$ cat src/rtl/seq_multiplier_pkg.sv
// Shared types and helpers for the sequential shift-add multiplier.
// Optional build macro: SEQ_MULTIPLIER_EARLY_TERM_EN (see seq_multiplier.sv).
package seq_multiplier_pkg;

  // Controller states: waiting for operands, iterating, holding a product.
  typedef enum logic [1:0] {
    IDLE = 2'd0,
    BUSY = 2'd1,
    DONE = 2'd2
  } state_e;

  // Helpers work on a fixed wide container and are told the live width,
  // so one function serves both WIDTH-bit operands and 2*WIDTH-bit products.
  localparam int MAX_W = 128;
  typedef logic [MAX_W-1:0] wide_t;

  // Bits needed to hold a step counter that starts at iter and counts to 0.
  function automatic int cntWidth(input int iter);
    return $clog2(iter + 1);
  endfunction

  // Mask with the low w bits set.
  function automatic wide_t widthMask(input int w);
    wide_t m;
    m = '0;
    for (int i = 0; i < MAX_W; i++) begin
      if (i < w) m[i] = 1'b1;
    end
    return m;
  endfunction

  // Magnitude of a w-bit value. The most-negative value maps to 2^(w-1),
  // which still fits in w unsigned bits.
  function automatic wide_t magnitude(input wide_t v, input int w, input logic isSigned);
    wide_t m;
    wide_t topBit;
    m      = widthMask(w);
    topBit = wide_t'(1) << (w - 1);
    if (isSigned && ((v & topBit) != '0)) return (~v + wide_t'(1)) & m;
    return v & m;
  endfunction

  // Two's-complement negate modulo 2^w when neg is set; zero stays zero.
  function automatic wide_t condNegate(input wide_t v, input int w, input logic neg);
    wide_t m;
    m = widthMask(w);
    if (neg) return (~v + wide_t'(1)) & m;
    return v & m;
  endfunction

endpackage

$ cat src/rtl/seq_multiplier_step.sv
// One BUSY-cycle of the shift-add multiplier: adds |A| times a
// BITS_PER_CYCLE-bit slice of |B|, shifted into place, to the accumulator.
module seq_multiplier_step #(
  parameter int WIDTH          = 8,
  parameter int BITS_PER_CYCLE = 1,
  parameter int SHW            = 4
) (
  input  logic [2*WIDTH-1:0]        acc_i,
  input  logic [WIDTH-1:0]          mcand_i,
  input  logic [BITS_PER_CYCLE-1:0] slice_i,
  input  logic [SHW-1:0]            shamt_i,
  output logic [2*WIDTH-1:0]        acc_o
);

  logic [2*WIDTH-1:0] mcandExt;
  logic [2*WIDTH-1:0] sliceExt;
  logic [2*WIDTH-1:0] partial;

  // Partial product is at most WIDTH+BITS_PER_CYCLE bits, so 2*WIDTH never overflows.
  always_comb begin
    mcandExt = {{WIDTH{1'b0}}, mcand_i};
    sliceExt = {{(2*WIDTH-BITS_PER_CYCLE){1'b0}}, slice_i};
    partial  = mcandExt * sliceExt;
    acc_o    = acc_i + (partial << shamt_i);
  end

endmodule

$ cat src/rtl/seq_multiplier.sv
// Iterative shift-add multiplier returning the full 2*WIDTH-bit product,
// signed or unsigned per transaction, with valid/ready on both sides.
// Optional build macro: SEQ_MULTIPLIER_EARLY_TERM_EN - finish as soon as
// the remaining multiplier bits are all zero instead of after a fixed count.
module seq_multiplier
  import seq_multiplier_pkg::*;
#(
  parameter int WIDTH          = 8,
  parameter int BITS_PER_CYCLE = 1
) (
  input  logic                 clk,
  input  logic                 srst,
  input  logic                 in_valid,
  output logic                 in_ready,
  input  logic                 in_signed,
  input  logic [WIDTH-1:0]     A,
  input  logic [WIDTH-1:0]     B,
  output logic                 out_valid,
  input  logic                 out_ready,
  output logic [2*WIDTH-1:0]   out,
  output logic                 busy
);

  localparam int ITER = WIDTH / BITS_PER_CYCLE;
  localparam int CW   = cntWidth(ITER);
  localparam int SHW  = $clog2(2 * WIDTH);

  // Reject configurations the datapath cannot implement.
  if (WIDTH < 2 || (WIDTH % BITS_PER_CYCLE) != 0 || BITS_PER_CYCLE < 1 || 2 * WIDTH > MAX_W) begin : g_badParams
    $error("seq_multiplier: WIDTH must be >= 2 and <= 64 and divisible by BITS_PER_CYCLE");
  end

  state_e state_q, state_d;

  logic [2*WIDTH-1:0] acc_q, acc_d;
  logic [WIDTH-1:0]   mcand_q, mcand_d;
  logic [WIDTH-1:0]   mplier_q, mplier_d;
  logic               neg_q, neg_d;
  logic [CW-1:0]      count_q, count_d;
  logic [SHW-1:0]     shift_q, shift_d;
  logic [2*WIDTH-1:0] out_q, out_d;

  logic [2*WIDTH-1:0] accStep;
  logic [WIDTH-1:0]   remaining;
  logic               lastStep;
  logic               accept;
  wide_t              magA;
  wide_t              magB;
  wide_t              finalWide;

  seq_multiplier_step #(
    .WIDTH          (WIDTH),
    .BITS_PER_CYCLE (BITS_PER_CYCLE),
    .SHW            (SHW)
  ) u_step (
    .acc_i   (acc_q),
    .mcand_i (mcand_q),
    .slice_i (mplier_q[BITS_PER_CYCLE-1:0]),
    .shamt_i (shift_q),
    .acc_o   (accStep)
  );

  // Decide whether the current BUSY step is the final one.
  always_comb begin
    remaining = mplier_q >> BITS_PER_CYCLE;
    accept    = in_valid && (state_q == IDLE);
`ifdef SEQ_MULTIPLIER_EARLY_TERM_EN
    lastStep  = (count_q == CW'(1)) || (remaining == '0);
`else
    lastStep  = (count_q == CW'(1));
`endif
  end

  // State register with synchronous active-low reset.
  always_ff @(posedge clk) begin
    if (!srst) state_q <= IDLE;
    else       state_q <= state_d;
  end

  // Next-state logic: one transaction at a time, no overlap.
  always_comb begin
    state_d = state_q;
    case (state_q)
      IDLE:    if (in_valid) state_d = BUSY;
      BUSY:    if (lastStep) state_d = DONE;
      DONE:    if (out_ready) state_d = IDLE;
      default: state_d = IDLE;
    endcase
  end

  // Handshake outputs decode directly from the state.
  always_comb begin
    in_ready  = (state_q == IDLE);
    out_valid = (state_q == DONE);
    busy      = (state_q == BUSY) || (state_q == DONE);
    out       = out_q;
  end

  // Datapath next values: load magnitudes on accept, step while busy, sign-fix at the end.
  always_comb begin
    acc_d     = acc_q;
    mcand_d   = mcand_q;
    mplier_d  = mplier_q;
    neg_d     = neg_q;
    count_d   = count_q;
    shift_d   = shift_q;
    out_d     = out_q;
    magA      = magnitude(wide_t'(A), WIDTH, in_signed);
    magB      = magnitude(wide_t'(B), WIDTH, in_signed);
    finalWide = condNegate(wide_t'(accStep), 2 * WIDTH, neg_q);
    if (accept) begin
      acc_d    = '0;
      mcand_d  = magA[WIDTH-1:0];
      mplier_d = magB[WIDTH-1:0];
      neg_d    = in_signed & (A[WIDTH-1] ^ B[WIDTH-1]);
      count_d  = CW'(ITER);
      shift_d  = '0;
    end else if (state_q == BUSY) begin
      acc_d    = accStep;
      mplier_d = remaining;
      count_d  = count_q - CW'(1);
      shift_d  = shift_q + SHW'(BITS_PER_CYCLE);
      if (lastStep) out_d = finalWide[2*WIDTH-1:0];
    end
  end

  // Datapath registers; reset clears the product so an aborted operation leaves out=0.
  always_ff @(posedge clk) begin
    if (!srst) begin
      acc_q    <= '0;
      mcand_q  <= '0;
      mplier_q <= '0;
      neg_q    <= 1'b0;
      count_q  <= '0;
      shift_q  <= '0;
      out_q    <= '0;
    end else begin
      acc_q    <= acc_d;
      mcand_q  <= mcand_d;
      mplier_q <= mplier_d;
      neg_q    <= neg_d;
      count_q  <= count_d;
      shift_q  <= shift_d;
      out_q    <= out_d;
    end
  end

endmodule

$ cat config.mk
export PLATFORM = asap7
export DESIGN_NAME = seq_multiplier
export DESIGN_NICKNAME = d
export VERILOG_FILES = /design/src/rtl/seq_multiplier_pkg.sv /design/src/rtl/seq_multiplier_step.sv /design/src/rtl/seq_multiplier.sv
export SDC_FILE = /design/constraint.sdc
export NUM_CORES = 1
export LEC_CHECK = 0
export ABC_AREA = 1
export BUFFER_PORTS_ARGS = -buffer_cell BUFx2_ASAP7_75t_R
export CAP_MARGIN = 5
export CORE_MARGIN = 1
export CORE_UTILIZATION = 45
export CORNER = TC
export DETAILED_ROUTE_END_ITERATION = 6
export HOLD_SLACK_MARGIN = 8.0
export PLACE_DENSITY = 0.67
export SYNTH_ARGS = -nofsm -noshare
export SYNTH_HDL_FRONTEND = slang
export SYNTH_HIERARCHICAL = 1
export SYNTH_MINIMUM_KEEP_SIZE = 0
export SYNTH_SLANG_ARGS = --single-unit
$ cat constraint.sdc
# times in ps, capacitances in fF
create_clock -name clk -period 485 [get_ports clk]
set_input_delay 72.75 -clock clk [delete_from_list [all_inputs] [get_ports clk]]
set_output_delay 72.75 -clock clk [all_outputs]
set_load 2 [all_outputs]
==> impl_metrics.yaml, run 1 <==
sta:
  fmax_mhz: 2050
  tns_ps: -2.39
  timing.final.crit_share: 1.00
  rsz0062_at_grt: "true"
  layout_setup_ws_ps: -2.39
  post-route-min-period_ps: 487
  tightest_slew_ps: 137
  final-setup-viol-count: 1
  hold_viol_final: 0
  slew_headroom: 0.571
  skew_ps: 3.90
  drv_slew: 0
final_layout:
  fin_cells: 932
  area_growth_syn_to_layout_pct: 18.1
  drive_gt1_frac: 0.353
  antenna_cells: 0
  fin_nets: 853
  final_util: 0.549
synth:
  ys.flop_type: "DFFHQNx1"
  synth_fp_nets: 734
  synth_top_cells_by_area: "DFFHQNx1, AOI21x1, OAI21x1"
  netlist_area_um2: 79.7
  synth.distinct_cells: 35
  avgSynthCellArea_um2: 0.112
  seq_area_frac_synth: 0.216
  synth_top_area_share: 0.216
  synth_most_common_cell: "INVx1"
  netlist_instances: 712
  ys_seq_elements: 59
  synthTopCellsByCount: "INVx1, AOI21x1, NOR2x1, NAND2x1, DFFHQNx1"
  yosys_warnings: 33
  synth.largest_area_cell: "DFFHQNx1"
  synthArstFlopShare: 0
setup_path:
  crit_type: "flop to flop"
  crit_required_ps: 535
  cp_cell_sequence: "INVx2, BUFx6f, AOI21x1, BUFx3, NOR3x2, OAI21x1, AOI21x1, XOR2x2, NAND2x2, OAI21x1, NOR2x1, XOR2x2, NOR2x1, NAND2x1, OR2x2, OAI21x1, OR2x2, AOI21x1"
  worstPathArrival_ps: 537
  cp_max_fo: 6
  worst_path_largest_cell_delay_ps: 60
  cp-end-kind: "flop"
  worstSetupStartpointType: "flop"
  cpMaxStageDelayCell: "DFFHQNx1"
placement:
  pre_cts_ws_ps: -12.2
  hpwl_um: 1260
  dp_cells: 897
  portBuffers: 39
  gp_congestion: 0.585
cts:
  cts_root_buffer: "BUFx4"
  numCtsBuffers: 9
  clock_path_buffers: 2
  cts.sinks: 59
  htreeDepth: 3
  cts.reportedPaths.clkPinSlew_ps: 21
  insertion_delay_ps: 62
  cts_tree: "built"
  cts.hold.buffers_added: 0
die:
  fp.dieArea_um2: 234
  die_height_um: 15.3
  ios: 40
  placementRows: 48
  die_w_um: 15.3
  coreArea_um2: 171
  start_util: 0.465
global_route:
  grt_pass1_vias: 5705
  track_usage: 0.0838
  overflow: 0
  grt_max_degree: 27
  grt_pass1_wl_um: 2550
power_and_ir_drop:
  total_power_mw: 0.380
  peakVddDrop_mv: 1.46
  cellPowerDensity_nw_per_um2: 4040
  leakage_nw: 97.9
worst_hold_path:
  hold_path.class: "input port to flop"
detailed_routing:
  wl_m3_um: 828
  totalWireLength_um: 1510
  via_per_inst: 6.21
  routedWlPerCell_um: 1.62
  wl_m2_um: 579
  dr_wl_m4_um: 81
  via_count: 5785
  drc: 0
  drtIter0Drc: 57
  drtPass1Iterations: 4
  ant_nets: 0
outcome:
  outcome: "finished, violations left"
  violations: "negative setup slack"
flow_run:
  cap_violations: 0
-- final timing paths --
path	slack, ps	cells after the start	end	startpoint
setup / recovery	-2	18	out[15]	shift_q[0]
hold / removal	33	2	mcand_q[0]	A[0]
setup reg to reg	-2	18	out[15]	shift_q[0]
hold reg to reg	55	1	mcand_q[7]	mcand_q[7]
-- cell usage in the layout, fill, tap and decap left out, types with 8 or more instances in the layout --
cell type | netlist | routed
BUFx6f | 4 | 9
NAND2x2 | 14 | 19
AO21x1 | 52 | 52
AOI21x1 | 75 | 75
OA21x2 | 17 | 17
OR3x1 | 8 | 8
NAND2x1 | 62 | 57
BUFx3 | 8 | 84
AND3x1 | 20 | 20
NOR2x1 | 68 | 66
DFFHQNx1 | 59 | 59
XOR2x2 | 37 | 37
NAND3x1 | 17 | 17
INVx1 | 124 | 114
AND2x2 | 32 | 32
BUFx2 | 12 | 41
INVx2 | 7 | 17
BUFx4 | 0 | 9
OAI21x1 | 57 | 57
-- cell families after synthesis --
logic type | after synthesis | share of synthesized area
compound gates | 207 | 0.282
xor+xnor | 43 | 0.0871
fa+ha+maj | 1 | 0.00256
buf+inv | 160 | 0.107
flops | 59 | 0.216
simple gates | 242 | 0.306
-- worst max-delay path: cells and delay by family (launching register included) --
kind / cells / cell delay [ps]
buf+inv: 3 / 72
compound gates: 6 / 108
flops: 1 / 60
simple gates: 7 / 143
xor+xnor: 2 / 88
-- state kept, by name (all words and copies together) (netlist names) --
name	cells
neg_q	1
count_q	4
mcand_q	8
state_q	2
shift_q	4
mplier_q	8
out	16
acc_q	16
-- area by class of cell --
cell class	instances	area, um^2
Fill cell	903	77.3
Multi-Input combinational cell	493	54.6
Sequential cell	59	17.2
Timing Repair Buffer	133	11.6
Inverter	135	6.30
Tap cell	96	2.80
Clock buffer	13	1.39
Clock inverter	3	0.248
-- layer usage --
layer / part of all wire / global-route usage / vias up
M7: 0 / 0 / -
M4: 0.054 / 0.0262 / 23
M3: 0.55 / 0.189 / 178
M1: - / - / 2479
M6: 0 / 0 / 0
M5: 0.011 / 0.0109 / 0
M2: 0.38 / 0.175 / 3105
-- power by group --
| part | switching (mW) | internal [mW] |
|---|---|---|
| Combinational | 0.0656 | 0.0494 |
| Clock | 0.0558 | 0.0525 |
| Sequential | 0.00404 | 0.153 |
-- timing repair --
action | CTS | global route
setup buffers | 10 | 8
cloned | 1 | 0
pin swaps | 27 | 24
gates resized for setup | 11 | 8
setup endpoints to repair | 8 | 10
-- stage by stage --
| step | instance area [um^2] | hold WS [ps] |
|---|---|---|
| 6_report | 94.2 | 33.2 |
| 5_1_grt | 94.2 | 28.9 |
| 4_1_cts | 93.2 | 31.1 |
| 3_5_place_dp | 90.0 | 53.9 |
| 3_3_place_gp | 90.0 | 52.7 |
| 2_1_floorplan | 79.8 | 51.3 |
No activity file was read; power rests on OpenSTA's default activity.
==> run 2: changes to the inputs <==
- CORE_UTILIZATION: 45 -> 56
- PLACE_DENSITY: 0.67 -> 0.79
==> run 2 against run 1 <==
Compared with the run above: clock skew grew 0.33 ps; final area shrank 1.2%; wire length grew 0.80%; sequential cell count is the same; sequential power is essentially flat; largest power group unchanged; maximum frequency is essentially flat; worst hold slack gained 1.2 ps; the run still ends with negative setup slack unresolved; cell count shrank 2.1%; combinational power is essentially flat.
==> impl_metrics.yaml, run 2 (same netlist as run 1, synthesis figures left out) <==
setup_path:
  cp_max_fo: 8
  ff2ff_path_depth: 22
  reg2reg_from: "shift_q[0]"
  worstPathArrival_ps: 539
  worst_path_largest_cell_delay_ps: 59
  reg2reg_to: "out[15]"
  cp-end-kind: "flop"
  crit_required_ps: 536
  cp_cell_sequence: "INVx2, INVx4, NAND3x2, AOI21x1, BUFx3, AOI22x1, INVx1, OAI21x1, NAND2x1, BUFx3, NOR2x2, AND2x4, INVx2, AOI21x1, OAI21x1, NAND2x1, NOR2x1, NAND2x1, OR2x2, OAI21x1, OR2x2, AOI21x1"
  crit_type: "flop to flop"
  cpMaxStageDelayCell: "DFFHQNx1"
  worstSetupStartpointType: "flop"
  r2r_setup_slack_ps: -2
power_and_ir_drop:
  leakage_nw: 96.4
  cellPowerDensity_nw_per_um2: 4190
  total_power_mw: 0.389
  peakVddDrop_mv: 2.17
sta:
  post-route-min-period_ps: 487
  tightest_slew_ps: 134
  drv_slew: 0
  timing.final.crit_share: 1.00
  fmax_mhz: 2050
  layout_setup_ws_ps: -2.28
  slew_headroom: 0.582
  skew_ps: 4.23
  final-setup-viol-count: 1
  hold_viol_final: 0
  rsz0062_at_grt: "true"
global_route:
  track_usage: 0.0979
  grt_pass1_wl_um: 2490
  grt_pass1_vias: 5684
  grt_max_degree: 35
  overflow: 0
cts:
  cts.sinks: 59
  cts.reportedPaths.clkPinSlew_ps: 20
  cts_tree: "built"
  htreeDepth: 3
  insertion_delay_ps: 63
  clock_path_buffers: 2
  numCtsBuffers: 9
  cts_root_buffer: "BUFx4"
final_layout:
  fill_cells: 692
  fin_nets: 844
  fin_cells: 912
  final_cell_mix: "INVx1, BUFx3, AOI21x1"
  drive_gt1_frac: 0.345
  antenna_cells: 0
  fin_area_um2: 93.0
  area_growth_syn_to_layout_pct: 16.7
  mostFrequentLayoutCell: "INVx1"
  multi_input_area_um2: 54.5
  seq_area_um2: 17.2
worst_hold_path:
  hold_start: "A[0]"
  min_path_cells: 2
  whs_endpoint: "mcand_q[0]"
  hold_path.class: "input port to flop"
detailed_routing:
  drc: 0
  via_per_inst: 6.50
  routedWlPerCell_um: 1.66
  drtPass1Iterations: 4
  via_count: 5927
  totalWireLength_um: 1520
  drtIter0Drc: 55
  ant_nets: 0
die:
  die_height_um: 13.9
  ios: 40
  coreArea_um2: 138
  start_util: 0.578
  die_w_um: 13.9
  fp.dieArea_um2: 194
  placementRows: 43
placement:
  gp_congestion: 0.570
  dp_cells: 872
  pre_cts_ws_ps: -11.4
  hpwl_um: 1220
  portBuffers: 39
  placedInstanceArea_um2: 88.1
flow_run:
  cap_violations: 0
outcome:
  outcome: "finished, violations left"
  violations: "negative setup slack"
==> run 2: cell count changes in the layout (fill, tap and decap cells not counted), moves of 2 or more <==
cell,before,now
BUFx10,1,3
BUFx6f,9,6
NOR2x2,6,8
BUFx2,41,39
NOR2x1,66,64
NOR3x1,4,6
NOR3x2,2,0
BUFx3,84,78
==> run 2: cell type report <==
class | instances | area share
multi-input cells | 493 | 0.586
flip-flops and latches | 59 | 0.185
repair buffers | 124 | 0.115
inverters | 135 | 0.0677
well taps | 86 | 0.0270
clock buffers | 13 | 0.0177
clock inverters | 2 | 0.00188
==> run 2: stage by stage <==
step | util | setup TNS (ps) | hold slack, ps
floorplan | - | 0 | 51.3
global placement | 0.639 | -3.06 | 52.8
detailed placement | 0.639 | -30.3 | 53.8
CTS | 0.663 | 0 | 32.6
global route | 0.674 | -77.4 | 29.5
finish | 0.674 | -2.28 | 34.5
==> run 2: timing repair <==
action,in CTS,in global routing
hold endpoints to repair,0,0
pin swaps,22,37
setup buffers,10,12
hold buffers,0,0
endpoints found under the setup margin,4,10
gates resized for setup,9,14
gates cloned,2,1
==> run 2: how the worst max path moves through the flow <==
stage / from / end / slack, ps / cells after the start
floorplan: mplier_q[0] / out[15] / 0.2 / 20
global placement: mplier_q[0] / out[15] / -3 / 19
detailed placement: shift_q[0] / out[15] / -11 / 22
CTS: shift_q[0] / out[15] / 0.7 / 23
global route: shift_q[0] / out[15] / -19 / 20
finish: shift_q[0] / out[15] / -2 / 22
==> run 2: critical path, delay by kind of cell (launching register included) <==
| family | cells | cell delay [ps] |
|---|---|---|
| DFF | 1 | 59 |
| AOI/OAI and AO/OA | 7 | 115 |
| buffers and inverters | 6 | 110 |
| and+or+nand+nor | 9 | 187 |
==> run 2: per-layer routing <==
metal / up-vias / wire [um] / global-route usage
M1: 2463 / - / -
M4: 24 / 89 / 0.0269
M7: - / 0 / 0
M3: 204 / 864 / 0.230
M6: 0 / 0 / 0
M5: 0 / 22 / 0.0178
M2: 3236 / 542 / 0.194
==> run 2: report_power, final <==
group / total, mW / internal, mW / switching, mW
combinational: 0.112 / 0.0469 / 0.0652
clock: 0.121 / 0.0648 / 0.0558
sequential: 0.157 / 0.153 / 0.00401
==> run 3: changes to the inputs <==
- ABC_AREA: 1 -> not set
- CORE_UTILIZATION: 56 -> 55
==> run 3 against run 2 <==
Compared with the run above: the flow still finishes with violations (negative setup slack); first-iteration DRC count is 75% higher; wire length is 9.7% lower; global-route usage is 0.32 points higher; cell count is 17% lower; non-clock buffer count is 17 higher; synthesized cell count is 22% lower; worst hold slack better by 0.89 ps; largest power group unchanged; highest routed layer unchanged.
==> impl_metrics.yaml, run 3 <==
setup_path:
  worstSetupStartpointType: "flop"
  reg2reg_from: "shift_q[0]"
  cp_top_family: "simple AND/OR/NAND/NOR gates"
  worst_path_largest_cell_delay_ps: 59
  cp_max_fo: 8
  ff2ff_path_depth: 17
  path_buf_inv: 4
  r2r_setup_slack_ps: -69
  cp_cell_sequence: "INVx2, BUFx6f, AND2x4, AO21x2, AO22x2, AO22x2, XOR2x2, AND5x2, OR3x1, BUFx3, XOR2x2, OR5x1, BUFx3, NOR2x1, AO21x1, XNOR2x2, OA211x2"
  reg2reg_to: "out[14]"
  worstPathArrival_ps: 613
  cp-end-kind: "flop"
  crit_type: "flop to flop"
  cpMaxStageDelayCell: "DFFHQNx1"
  crit_required_ps: 543
final_layout:
  final_cell_mix: "BUFx3, INVx1, DFFHQNx1"
  fin_area_um2: 82.1
  final_util: 0.693
  mostFrequentLayoutCell: "BUFx3"
  antenna_cells: 0
  fin_nets: 698
  area_growth_syn_to_layout_pct: 23.0
  drive_gt1_frac: 0.519
  multi_input_area_um2: 45.2
  seq_area_um2: 17.2
  fill_cells: 604
sta:
  tightest_slew_ps: 152
  post-route-min-period_ps: 554
  tns_ps: -516
  layout_setup_ws_ps: -69.2
  slew_headroom: 0.524
  drv_slew: 0
  fmax_mhz: 1800
  rsz0062_at_grt: "true"
  hold_viol_final: 0
  final-setup-viol-count: 13
  skew_ps: 3.65
  timing.hold.ws_ps: 35.3
  timing.final.crit_share: 1.14
flow_run:
  cap_violations: 0
global_route:
  overflow: 0
  grt_pass1_wl_um: 2240
  track_usage: 0.101
  grt_pass1_vias: 5214
  grt_max_degree: 39
synth:
  synth_comb_area_leader: "compound AO/OA/AOI/OAI gates"
  synth_xor_area_frac: 0.140
  synthTopCellsByCount: "INVx1, DFFHQNx1, OA211x2, AO21x1, XNOR2x2"
  synth_compound_area_frac: 0.266
  netlist_instances: 552
  avgSynthCellArea_um2: 0.121
  synth_top_area_share: 0.258
  netlist_area_um2: 66.8
  yosys.area_share.adder: 0.0247
  ys.flop_type: "DFFHQNx1"
  synth.largest_area_cell: "DFFHQNx1"
  yosys_warnings: 33
  ys_seq_elements: 59
  synth.distinct_cells: 41
  synth_fp_nets: 574
  seq_area_frac_synth: 0.258
  synthArstFlopShare: 0
  synth_top_cells_by_area: "DFFHQNx1, OA211x2, XNOR2x2"
  synth-simple-area-share: 0.235
  synth_most_common_cell: "INVx1"
placement:
  portBuffers: 39
  pre_cts_ws_ps: -71.0
  gp_congestion: 0.565
  hpwl_um: 1050
  placedInstanceArea_um2: 77.3
cts:
  cts_root_buffer: "BUFx4"
  cts.sinks: 59
  cts.reportedPaths.clkPinSlew_ps: 21
  clock_path_buffers: 2
  insertion_delay_ps: 63
  cts_tree: "built"
  htreeDepth: 3
  numCtsBuffers: 9
outcome:
  violations: "negative setup slack"
  outcome: "finished, violations left"
die:
  coreArea_um2: 118
  die_w_um: 13.0
  ios: 40
  fp.dieArea_um2: 169
  placementRows: 40
  start_util: 0.564
  die_height_um: 13.0
detailed_routing:
  ant_nets: 0
  drc: 0
  via_per_inst: 7.09
  routedWlPerCell_um: 1.80
  totalWireLength_um: 1370
  drtIter0Drc: 96
  via_count: 5389
  drtPass1Iterations: 4
worst_hold_path:
  whs_endpoint: "state_q[1]"
  hold_path.class: "input port to flop"
  min_path_cells: 3
  hold_start: "out_ready"
power_and_ir_drop:
  leakage_nw: 91.3
  cellPowerDensity_nw_per_um2: 5060
  peakVddDrop_mv: 3.00
## run 3: cell count changes after synthesis, moves of 23 or more
cell and change:
INVx1 -58, NAND2x1 -37, AOI21x1 -73, NOR2x1 -52, OAI21x1 -51, OR3x1 +23
OA211x2 +53, XNOR2x2 +29
## run 3: area by class of cell
type / instances / area share
clock buffers: 13 / 0.0201
clock inverters: 2 / 0.00213
inverters: 68 / 0.0375
multi-input cells: 397 / 0.550
flip-flops and latches: 59 / 0.210
well taps: 80 / 0.0284
repair buffers: 141 / 0.152
## run 3: worst register-to-register path: cells and delay by family, from the launching register on
kind	cells	stage delay [ps]
AO/OA/AOI/OAI	5	144
XOR/XNOR	3	104
buffers and inverters	4	94
flip-flops	1	59
AND/OR/NAND/NOR	5	150
## run 3: layer usage
layer  part of all wire  wire length (um)  vias up  track usage
M2                 0.35               485     2921        0.196
M3                 0.55               755      244        0.232
M5                0.027                37        0       0.0326
M6                    0                 0        0            0
M1                    -                 -     2190            -
M7                    0                 0        -            0
M4                0.067                92       34       0.0266
## run 3: cell families after synthesis
group,Yosys count
XOR/XNOR,58
flip-flops,59
AO/OA/AOI/OAI,157
AND/OR/NAND/NOR,170
buffers and inverters,96
adder cells (fa/ha/maj),12
## run 3: metrics by stage
stage | instances | power (mW)
6_report | 760 | 0.415
3_3_place_gp | 723 | 0.288
2_1_floorplan | 552 | 0.264
4_1_cts | 752 | 0.411
5_1_grt | 760 | 0.427
3_5_place_dp | 723 | 0.290
## run 3: power breakdown
part           internal, mW  switching, mW
Clock                0.0648         0.0543
Sequential            0.157        0.00553
Combinational        0.0716         0.0622
Total                 0.293          0.122
## run 3: worst max path at each step
stage                     startpoint       to  slack [ps]  cells after the start
after CTS                 shift_q[0]  out[15]         -64                     17
after global routing      shift_q[0]  out[14]         -78                     17
final                     shift_q[0]  out[14]         -69                     17
after global placement    shift_q[0]  out[15]         -58                     16
after detailed placement  shift_q[0]  out[15]         -71                     16
after floorplan           shift_q[0]  out[15]         -77                     17
## run 3: what timing repair did
item	4_1_cts	5_1_grt
hold buffers	0	0
resized for setup	10	8
endpoints found under the hold margin	0	0
pin swaps	29	30
setup endpoints to repair	13	14
setup buffers	14	9
